**src/rtl/sub_pkg.sv**
```systemverilog
// Shared types and defaults for the bit-serial subtractor.
package sub_pkg;

  localparam int DEF_WIDTH = 4;

  typedef enum logic [1:0] {
    IDLE  = 2'd0,
    SHIFT = 2'd1,
    DONE  = 2'd2
  } state_t;

endpackage

```
**src/rtl/serial_sub_borrow_if.sv**
```systemverilog
// Start/busy/done handshake and operand/result bus of the serial subtractor.
interface serial_sub_borrow_if
  import sub_pkg::*;
#(
  parameter int WIDTH = DEF_WIDTH
) ();

  logic             start;
  logic [WIDTH-1:0] da;
  logic [WIDTH-1:0] db;
  logic             dbin;
  logic [WIDTH-1:0] ds;
  logic             dborrow;
  logic             busy;
  logic             done;

  modport master (
    output start, da, db, dbin,
    input  ds, dborrow, busy, done
  );

  modport slave (
    input  start, da, db, dbin,
    output ds, dborrow, busy, done
  );

endinterface

```
**src/rtl/full_sub_bit.sv**
```systemverilog
// Combinational 1-bit full subtractor: d = a - b - bin, bout on underflow.
module full_sub_bit (
  input  logic a,
  input  logic b,
  input  logic bin,
  output logic d,
  output logic bout
);

  assign d    = a ^ b ^ bin;
  assign bout = (~a & b) | (~a & bin) | (b & bin);

endmodule

```
**src/rtl/serial_sub_borrow.sv**
```systemverilog
// Bit-serial subtractor ds = da - db - dbin, LSB first, one bit per clock,
// with start/busy/done handshake and registered, held result.
module serial_sub_borrow
  import sub_pkg::*;
#(
  parameter  int WIDTH = DEF_WIDTH,
  localparam int CW    = $clog2(WIDTH + 1)
) (
  input logic                clk,
  input logic                rst,
  serial_sub_borrow_if.slave bus
);

  state_t           state, state_next;
  logic [WIDTH-1:0] ra, rb, rr, ds_q;
  logic             br, dborrow_q;
  logic [CW-1:0]    cnt;
  logic             d, bout, last;
  logic             busy, done;

  full_sub_bit u_bit (
    .a    (ra[0]),
    .b    (rb[0]),
    .bin  (br),
    .d    (d),
    .bout (bout)
  );

  assign last = (cnt == CW'(WIDTH - 1));

  // NOTE: every signal written here gets a default first so no latch is inferred.
  always_comb begin
    state_next = state;
    busy       = 1'b0;
    done       = 1'b0;
    unique case (state)
      IDLE:  if (bus.start) state_next = SHIFT;
      SHIFT: begin
        busy = 1'b1;
        if (last) state_next = DONE;
      end
      DONE: begin
        done       = 1'b1;
        state_next = IDLE;
      end
      default: state_next = IDLE;
    endcase
  end

  // NOTE: sequential state uses non-blocking assignments so all registers update together.
  always_ff @(posedge clk or posedge rst) begin
    if (rst) state <= IDLE;
    else     state <= state_next;
  end

  // NOTE: every register, including the shift registers, is reset so nothing starts as X.
  always_ff @(posedge clk or posedge rst) begin
    if (rst) begin
      ra        <= '0;
      rb        <= '0;
      rr        <= '0;
      br        <= 1'b0;
      cnt       <= '0;
      ds_q      <= '0;
      dborrow_q <= 1'b0;
    end else begin
      unique case (state)
        IDLE: if (bus.start) begin
          ra  <= bus.da;
          rb  <= bus.db;
          br  <= bus.dbin;
          rr  <= '0;
          cnt <= '0;
        end
        SHIFT: begin
          ra  <= ra >> 1;
          rb  <= rb >> 1;
          br  <= bout;
          rr  <= {d, rr[WIDTH-1:1]};
          cnt <= cnt + CW'(1);
          // The last bit is folded in here so the result lands on the same edge.
          if (last) begin
            ds_q      <= {d, rr[WIDTH-1:1]};
            dborrow_q <= bout;
          end
        end
        default: ;
      endcase
    end
  end

  assign bus.ds      = ds_q;
  assign bus.dborrow = dborrow_q;
  assign bus.busy    = busy;
  assign bus.done    = done;

endmodule

```
**src/flat_wrapper.sv**
```systemverilog
// flat-port wrapper written by rule: the top's interface ports become plain ports
module serial_sub_borrow_flat import sub_pkg::*;
#(
  parameter  int WIDTH = DEF_WIDTH,
  localparam int CW    = $clog2(WIDTH + 1)
)
  (clk, rst, bus_start, bus_da, bus_db, bus_dbin, bus_ds, bus_dborrow, bus_busy, bus_done);
  serial_sub_borrow_if #(.WIDTH(WIDTH)) bus_i ();
  input logic clk;
  input logic rst;
  input wire logic [$bits(bus_i.start)-1:0] bus_start;
  input wire logic [$bits(bus_i.da)-1:0] bus_da;
  input wire logic [$bits(bus_i.db)-1:0] bus_db;
  input wire logic [$bits(bus_i.dbin)-1:0] bus_dbin;
  output wire logic [$bits(bus_i.ds)-1:0] bus_ds;
  output wire logic [$bits(bus_i.dborrow)-1:0] bus_dborrow;
  output wire logic [$bits(bus_i.busy)-1:0] bus_busy;
  output wire logic [$bits(bus_i.done)-1:0] bus_done;
  assign bus_i.start = bus_start;
  assign bus_i.da = bus_da;
  assign bus_i.db = bus_db;
  assign bus_i.dbin = bus_dbin;
  assign bus_ds = bus_i.ds;
  assign bus_dborrow = bus_i.dborrow;
  assign bus_busy = bus_i.busy;
  assign bus_done = bus_i.done;
  serial_sub_borrow #(.WIDTH(WIDTH)) u_core (.clk(clk), .rst(rst), .bus(bus_i));
endmodule
```
**config.mk**
```make
export PLATFORM = asap7
export DESIGN_NAME = serial_sub_borrow_flat
export DESIGN_NICKNAME = d
export VERILOG_FILES = /design/src/rtl/sub_pkg.sv /design/src/rtl/serial_sub_borrow_if.sv /design/src/rtl/full_sub_bit.sv /design/src/rtl/serial_sub_borrow.sv /design/src/flat_wrapper.sv
export SDC_FILE = /design/constraint.sdc
export NUM_CORES = 1
export LEC_CHECK = 0
export BUFFER_PORTS_ARGS = -buffer_cell BUFx2_ASAP7_75t_R
export CAP_MARGIN = 20
export CORE_MARGIN = 0.75
export CORE_UTILIZATION = 45
export CORNER = TC
export DETAILED_ROUTE_END_ITERATION = 6
export PLACE_DENSITY = 0.78
export SLEW_MARGIN = 20
export SYNTH_ARGS = -nofsm -noshare
export SYNTH_HDL_FRONTEND = slang
export SYNTH_SLANG_ARGS = --single-unit
export TNS_END_PERCENT = 1
```
**constraint.sdc**
```tcl
# times in ps, capacitances in fF
create_clock -name clk -period 250 [get_ports clk]
set_input_delay 50 -clock clk [delete_from_list [all_inputs] [get_ports clk]]
set_output_delay 50 -clock clk [all_outputs]
set_load 5 [all_outputs]
```
==> results.cfg, run 1 <==
[outcome]
status = finished, final reports clean

[yosys]
synth_area_leaders = DFFASRHQNx1 52%, OA21x2 5.8%, INVx1 5.2%, AOI21x1 3.7%, OA211x2 3.7%
yosys_warnings = 1
synth_area_um2 = 15.9
postSynthCellCount = 106
synth_top_flop_cell = DFFASRHQNx1
synth.top_cells.by_count = 22 x DFFASRHQNx1, 19 x INVx1, 9 x OA21x2
yosysTopAreaCell = DFFASRHQNx1
synth_most_common_cell = DFFASRHQNx1
async_flop_share_pct = 100
synth_top_area_share_pct = 52.5
seq_area_frac_synth_pct = 52.5
yosys_register_bits = 22
syn_area_per_cell_um2 = 0.150
yosys.cell_types.count = 26

[timing]
setup_ws_ps = 8.54
fin_crit_sh_pct = 96.6
setup_viol = 0
tightest_slew_ps = 182
tns_ps = 0
rsz0062_at_grt = no
hold_viol_final = 0
fin_crit_ps = 241
fmax_mhz = 4140
whs_ps = 21.6
slew_viol_final = 0
skew_ps = 3.97
timing.slew.headroom_pct = 43.0

[route]
final_antenna_net_count = 0
drtPass1Iterations = 3
wl_m2_um = 104
routed_via_density = 5.61
routed-wl-m3_um = 129
avgRoutedWirePerCell_um = 1.34
drtIter0Drc = 4
wl_m4_um = 25
wl_um = 265
vias = 1110
route.detailed.drc = 0

[floorplanning]
coreArea_um2 = 33.4
rows = 21
die_h_um = 7.44
die-area_um2 = 55.4
initial_core_util_pct = 47.6
die_w_um = 7.44
ios = 19

[clock_tree]
clockBufferDepth = 2
cts_root_buf = BUFx2
clk_pin_slew_ps = 34
clk_latency_ps = 46
clock-sinks = 22
cts-buffers-inserted = 3
cts_tree = done
cts.htree.levels = 1

[final_layout]
fin_area_um2 = 20.5
syn2layout_area_growth_pct = 28.7
post-route-util_pct = 61.3
layout.nets = 171
drive_gt1_share_pct = 35.9
diodes = 0

[setup_path]
cpMostUsedCell = BUFx6f
path_class = reg2out
critPathSlowestCell = DFFASRHQNx1
critPathMaxFanout = 8
path_cells = BUFx6f -> INVx8 -> AND2x2 -> BUFx6f
end_kind = primary output
worstPathArrival_ps = 191
critPathMaxStageDelay_ps = 66
required_ps = 200
crit_path_start_kind = flop
reg2reg_slack_ps = 9

[power]
swShare_pct = 40.2
peakVddDrop_uv = 16300
p_sw_mw = 0.231
power_density_mw_per_mm2 = 28200
p_leak_nw = 13.5
seq_power_share_pct = 36.2
p_comb_share_pct = 56.6
p_int_mw = 0.345
p_clk_share_pct = 7.2

[global_routing]
grt_pass1_vias = 1049
grt_max_degree = 23
grtUsageTotal_pct = 6.11
grt_pass1_wl_um = 451
grt_overflow = 0

[place]
port_buffers = 18
dp_slack_ps = 28.7
placedInstanceArea_um2 = 19.1
dp_hpwl_um = 193
gp_congestion = 0.464

[worst_hold_path]
hold_class = in2reg

[run]
max_cap_violations = 0
-- power by group through the flow --
| stage | sequential, mW | combinational [mW] | clock (mW) |
|---|---|---|---|
| final | 0.208 | 0.326 | 0.0413 |
| after floorplan | 0.209 | 0.252 | 0 |
| after global placement | 0.211 | 0.283 | 0 |
| after global routing | 0.212 | 0.341 | 0.0453 |
| after CTS | 0.208 | 0.300 | 0.0424 |
| after detailed placement | 0.212 | 0.287 | 0 |
-- worst paths after layout --
kind / start / to / depth (start not counted)
worst max-delay path: u_core.state[1] / bus_done / 4
worst min-delay path: bus_da[3] / u_core.ra[3] / 2
worst max register to register: u_core.state[0] / u_core.bus.ds[1] / 5
worst min register to register: u_core.ra[2] / u_core.ra[2] / 1
max in group asynchronous: rst / u_core.ra[3] / 2
min in group asynchronous: rst / u_core.bus.ds[3] / 2
-- worst max-delay path, delay by kind of cell, from the launching register on --
kind	cells	cell delay, ps
DFF	1	66
and+or+nand+nor	1	22
buffers and inverters	3	55
-- through the flow --
step / power, mW / std cells
2_1_floorplan: 0.460 / 127
3_3_place_gp: 0.494 / 185
3_5_place_dp: 0.499 / 185
4_1_cts: 0.551 / 191
5_1_grt: 0.598 / 198
6_report: 0.576 / 198
-- layout make-up --
cell class	instances	area, um2
Sequential cell	22	8.34
Fill cell	183	12.9
Multi-Input combinational cell	56	5.89
Timing Repair Buffer	30	2.62
Tie cell	22	0.962
Tap cell	42	1.22
Clock buffer	3	0.219
Inverter	23	1.20
-- sequential cells by signal (all words and copies together) (netlist names) --
name / count
u_core.cnt: 3
u_core.bus.dborrow: 1
u_core.bus.ds: 4
u_core.state: 2
u_core.br: 1
u_core.rb: 4
u_core.ra: 4
u_core.rr: 3
-- cells by family (layout without fill, tap and decap cells) --
group / after synthesis / count (layout) / share of synthesized area (%)
flip-flops: 22 / 22 / 52.5
adder cells (fa/ha/maj): 1 / 1 / 1.28
AO/OA/AOI/OAI: 31 / 31 / 21.8
buffers and inverters: 27 / 56 / 10.6
AND/OR/NAND/NOR: 24 / 24 / 13.6
other: 1 / 22 / 0.275
-- repair_timing --
action                                  CTS  global route
hold buffers                              0             0
endpoints found under the setup margin    2             2
hold endpoints to repair                  0             0
pin swaps                                 0             1
setup buffers                             4             7
gates resized for setup                   6             4
-- placed cells by master, fill, tap and decap left out, types with 2 or more instances in the layout --
cell | netlist | routed
AND2x2 | 2 | 2
AND3x1 | 5 | 5
AO21x1 | 4 | 4
AO32x1 | 3 | 3
AOI21x1 | 5 | 5
BUFx2 | 2 | 19
BUFx3 | 1 | 10
BUFx6f | 0 | 4
DFFASRHQNx1 | 22 | 22
INVx1 | 19 | 19
NAND2x1 | 5 | 4
NOR2x1 | 4 | 4
OA211x2 | 5 | 5
OA21x2 | 9 | 9
OAI22x1 | 3 | 3
OR3x1 | 5 | 5
TIEHIx1 | 1 | 22
-- per-layer routing --
metal	global-route usage, %	up-vias	part of all wire, %
M1	-	427	-
M2	14.6	603	39
M3	12.0	72	49
M4	1.69	8	9.4
M5	1.77	0	1.9
M6	0	0	0
M7	0	-	0
(Power assumes the default switching activity.)
==> run 2: changes to the inputs <==
GPL_TIMING_DRIVEN = 0   (was not set)
==> results.cfg, run 2 (same netlist as run 1, synthesis figures left out) <==
[final_layout]
fin_area_um2 = 20.6
fin_cells = 198
layout.nets = 170
mostFrequentLayoutCells = 22 x DFFASRHQNx1, 22 x TIEHIx1, 20 x BUFx2
nFillCells = 172
drive_gt1_share_pct = 35.9
diodes = 0
syn2layout_area_growth_pct = 29.5

[power]
p_clk_share_pct = 8.1
swShare_pct = 40.4
p_leak_nw = 13.9
p_total_mw = 0.582
p_comb_share_pct = 56.0
p_sw_mw = 0.235
peakVddDrop_uv = 14300
p_int_mw = 0.347
power_density_mw_per_mm2 = 28300
seq_power_share_pct = 35.9

[global_routing]
grtUsageTotal_pct = 6.24
grt_pass1_vias = 1037
grt_overflow = 0
grt_max_degree = 23
grt_pass1_wl_um = 452

[route]
wl_m4_um = 21
drtPass1Iterations = 2
wl_um = 267
route.detailed.drc = 0
avgRoutedWirePerCell_um = 1.35
routed-wl-m3_um = 133
wl_m2_um = 106
vias = 1093
routed_via_density = 5.52
drtIter0Drc = 37
final_antenna_net_count = 0

[timing]
setup_ws_ps = -5.02
setup_viol = 6
fin_crit_sh_pct = 102
skew_ps = 5.04
fin_crit_ps = 255
tns_ps = -19.7
slew_viol_final = 0
timing.slew.headroom_pct = 43.8
fmax_mhz = 3920
hold_viol_final = 0
rsz0062_at_grt = yes
tightest_slew_ps = 180

[floorplanning]
die-area_um2 = 55.4
rows = 21
ios = 19
die_w_um = 7.44
coreArea_um2 = 33.4
die_h_um = 7.44
initial_core_util_pct = 47.6

[outcome]
violations = setup timing
status = finished with violations

[place]
gp_congestion = 0.499
dp_hpwl_um = 189
dp.cells = 187
port_buffers = 18
placedInstanceArea_um2 = 19.3

[setup_path]
path_class = reg2out
critPathMaxStageDelay_ps = 84
required_ps = 200
crit_path_start_kind = flop
path_cells = INVx2 -> NAND2x2 -> INVx3 -> BUFx6f
critPathSlowestCell = DFFASRHQNx1
end_kind = primary output
critPathMaxFanout = 5
worstPathArrival_ps = 205

[clock_tree]
cts.htree.levels = 1
cts_hold_buf = 0
clk_latency_ps = 49
clk_pin_slew_ps = 40
clockBufferDepth = 2
cts_tree = done
clock-sinks = 22
cts-buffers-inserted = 3
cts_root_buf = BUFx2

[worst_hold_path]
hold_class = in2reg

[run]
max_cap_violations = 0
run 2: changes by cell type in the layout (fill, tap and decap cells not counted), sizes merged:
| cell | before | now |
|---|---|---|
| BUF | 33 | 32 |
| INV | 23 | 24 |
run 2: repair_timing:
action	4_1_cts	5_1_grt
setup endpoints to repair	2	7
setup buffers	6	1
pin swaps	1	1
gates resized for setup	12	0
run 2: routing by layer:
| metal | vias up | share of wire (%) | GRT usage, % |
|---|---|---|---|
| M5 | 0 | 1.9 | 2.23 |
| M4 | 6 | 7.9 | 2.42 |
| M1 | 426 | - | - |
| M3 | 58 | 50 | 12.1 |
| M7 | - | 0 | 0 |
| M2 | 603 | 40 | 14.0 |
| M6 | 0 | 0 | 0 |
run 2: layout make-up:
class | instances | area, um2 | share of cell area, %
Clock buffer | 3 | 0.219 | 1.06
Sequential cell | 22 | 8.34 | 40.5
Buffer | 4 | 0.539 | 2.62
Tap cell | 42 | 1.22 | 5.95
Tie cell | 22 | 0.962 | 4.68
Timing Repair Buffer | 25 | 2.07 | 10.1
Multi-Input combinational cell | 56 | 5.95 | 28.9
Clock inverter | 1 | 0.0729 | 0.354
Inverter | 23 | 1.20 | 5.81
run 2: stage by stage:
step | utilization (%) | setup slack, ps | hold WS, ps
2_1_floorplan | - | 29.1 | 55.1
3_3_place_gp | 58.0 | 16.6 | 56.4
3_5_place_dp | 58.0 | 15.3 | 58.2
4_1_cts | 61.4 | -2.94 | 17.2
5_1_grt | 61.6 | -12.7 | 14.8
6_report | 61.6 | -5.02 | 17.1
run 2: power groups by stage:
stage	clock network, mW	registers (mW)	logic [mW]
floorplan	0	0.209	0.252
global placement	0	0.213	0.287
detailed placement	0	0.214	0.291
CTS	0.0475	0.209	0.322
global route	0.0512	0.212	0.342
finish	0.0472	0.209	0.326
run 2: critical path, delay by kind of cell (launching register included):
kind / cells / cell delay (ps)
buffers and inverters: 3 / 56
DFF: 1 / 84
and+or+nand+nor: 1 / 14
run 2: path summary, 6_finish.rpt:
kind | startpoint | end | slack (ps) | cells after the start
worst max-delay path | u_core.state[0] | bus_busy | -5 | 4
worst min-delay path | bus_db[3] | u_core.rb[3] | 17 | 2
worst max register to register | u_core.state[0] | u_core.rb[1] | -4 | 6
worst min register to register | u_core.ra[1] | u_core.ra[1] | 55 | 1
max in group asynchronous | rst | u_core.rb[1] | 179 | 2
min in group asynchronous | rst | u_core.bus.ds[3] | 40 | 2
==> run 3: changes to the inputs <==
PLACE_DENSITY = 0.81   (was 0.78)
clock period = 210 ps   (was 250 ps; I/O delays follow)
==> results.cfg, run 3 (same netlist as run 1, synthesis figures left out) <==
[outcome]
status = finished with violations
violations = setup timing

[floorplanning]
initial_core_util_pct = 47.6
die-area_um2 = 55.4
ios = 19
rows = 21
die_h_um = 7.44
coreArea_um2 = 33.4
die_w_um = 7.44

[final_layout]
syn2layout_area_growth_pct = 34.8
layout.nets = 175
drive_gt1_share_pct = 37.9
mostFrequentLayoutCells = 22 x DFFASRHQNx1, 22 x TIEHIx1, 19 x INVx1, 19 x BUFx2
diodes = 0
fin_area_um2 = 21.4

[global_routing]
grt_pass1_wl_um = 470
grt_max_degree = 23
grt_pass1_vias = 1091
grtUsagem4_pct = 2.42
top_usage_layer = M2
grtUsagem3_pct = 13.7
grt_overflow = 0
grtUsageTotal_pct = 6.49
use_m2_pct = 13.8

[clock_tree]
clock-sinks = 22
cts_tree = done
clk_pin_slew_ps = 38
clk_latency_ps = 48
cts-buffers-inserted = 3
cts.htree.levels = 1
clockBufferDepth = 2
cts_root_buf = BUFx2

[route]
route.detailed.drc = 0
wl_um = 281
drtIter0Drc = 20
final_antenna_net_count = 0
drtPass1Iterations = 2
vias = 1146
avgRoutedWirePerCell_um = 1.38
routed_via_density = 5.65

[worst_hold_path]
hold_class = in2reg

[setup_path]
worstPathArrival_ps = 198
critPathMaxFanout = 4
path_class = reg2out
reg2reg_slack_ps = -29
end_kind = primary output
crit_path_start_kind = flop
required_ps = 168

[power]
power_density_mw_per_mm2 = 34500
peakVddDrop_uv = 19400
p_leak_nw = 15.4

[timing]
fin_crit_sh_pct = 114
timing.slew.headroom_pct = 43.7
fin_crit_ps = 240
fmax_mhz = 4160
rsz0062_at_grt = yes
setup_ws_ps = -30.3
slew_viol_final = 0
whs_ps = 10.1
skew_ps = 4.55
hold_viol_final = 0
tightest_slew_ps = 180
setup_viol = 15

[place]
dp_hpwl_um = 192
placedInstanceArea_um2 = 19.5
gp_congestion = 0.496
port_buffers = 18

[run]
max_cap_violations = 0
[run 3: changes by cell type in the layout (fill, tap and decap cells not counted)]
cell / before / now
BUFx6f: 3 / 8
BUFx2: 20 / 19
BUFx3: 8 / 9
BUFx8: 0 / 1
INVx3: 2 / 1
[run 3: worst paths after layout]
path                       cells after the start            start                to
max                                            4  u_core.state[0]          bus_busy
min                                            2        bus_db[3]      u_core.rb[3]
max reg2reg                                    6  u_core.state[0]      u_core.rb[1]
min reg2reg                                    1     u_core.ra[1]      u_core.ra[1]
max in group asynchronous                      2              rst      u_core.rb[1]
min in group asynchronous                      2              rst  u_core.bus.ds[3]
[run 3: stage by stage]
stage | TNS, ps | power [mW] | cells | worst slack, ps | util, %
finish | -239 | 0.740 | 203 | -30.3 | 64.2
global route | -355 | 0.767 | 203 | -39.9 | 64.2
CTS | -228 | 0.733 | 202 | -30.8 | 63.9
detailed placement | -224 | 0.608 | 187 | -23.4 | 58.4
global placement | -193 | 0.601 | 187 | -20.9 | 58.4
floorplan | -61.2 | 0.555 | 127 | -7.21 | -
[run 3: timing repair]
| item | CTS | global route |
|---|---|---|
| hold buffers | 0 | 0 |
| endpoints found under the setup margin | 16 | 18 |
| pin swaps | 5 | 2 |
| setup buffers | 11 | 1 |
| resized for setup | 19 | 0 |
[run 3: worst max-delay path: stages (launching register included)]
cell and delay, ps:
DFFASRHQNx1 81, INVx2 20, NAND2x2 19, INVx3 10, BUFx6f 19
[run 3: layout make-up]
type                       instances  area (um2)
fill                             166        12.0
sequential                        22        8.34
multi-input combinational         56        5.95
timing repair buffer              30        2.68
tap                               42        1.22
inverter                          23        1.20
tie                               22       0.962
buffer                             4       0.671
clock buffer                       4       0.394
[run 3: layer usage]
metal / routed length, um / share of wire [%]
M2: 109 / 39
M3: 141 / 50
M4: 24 / 8.5
M5: 6 / 2.1
M6: 0 / 0
M7: 0 / 0
[run 3: power breakdown]
| group | leakage, nW | switching (mW) | internal (mW) | total [mW] |
|---|---|---|---|---|
| combinational | 11.2 | 0.203 | 0.220 | 0.423 |
| clock | 0.443 | 0.0372 | 0.0307 | 0.0680 |
| sequential | 3.76 | 0.0458 | 0.203 | 0.249 |
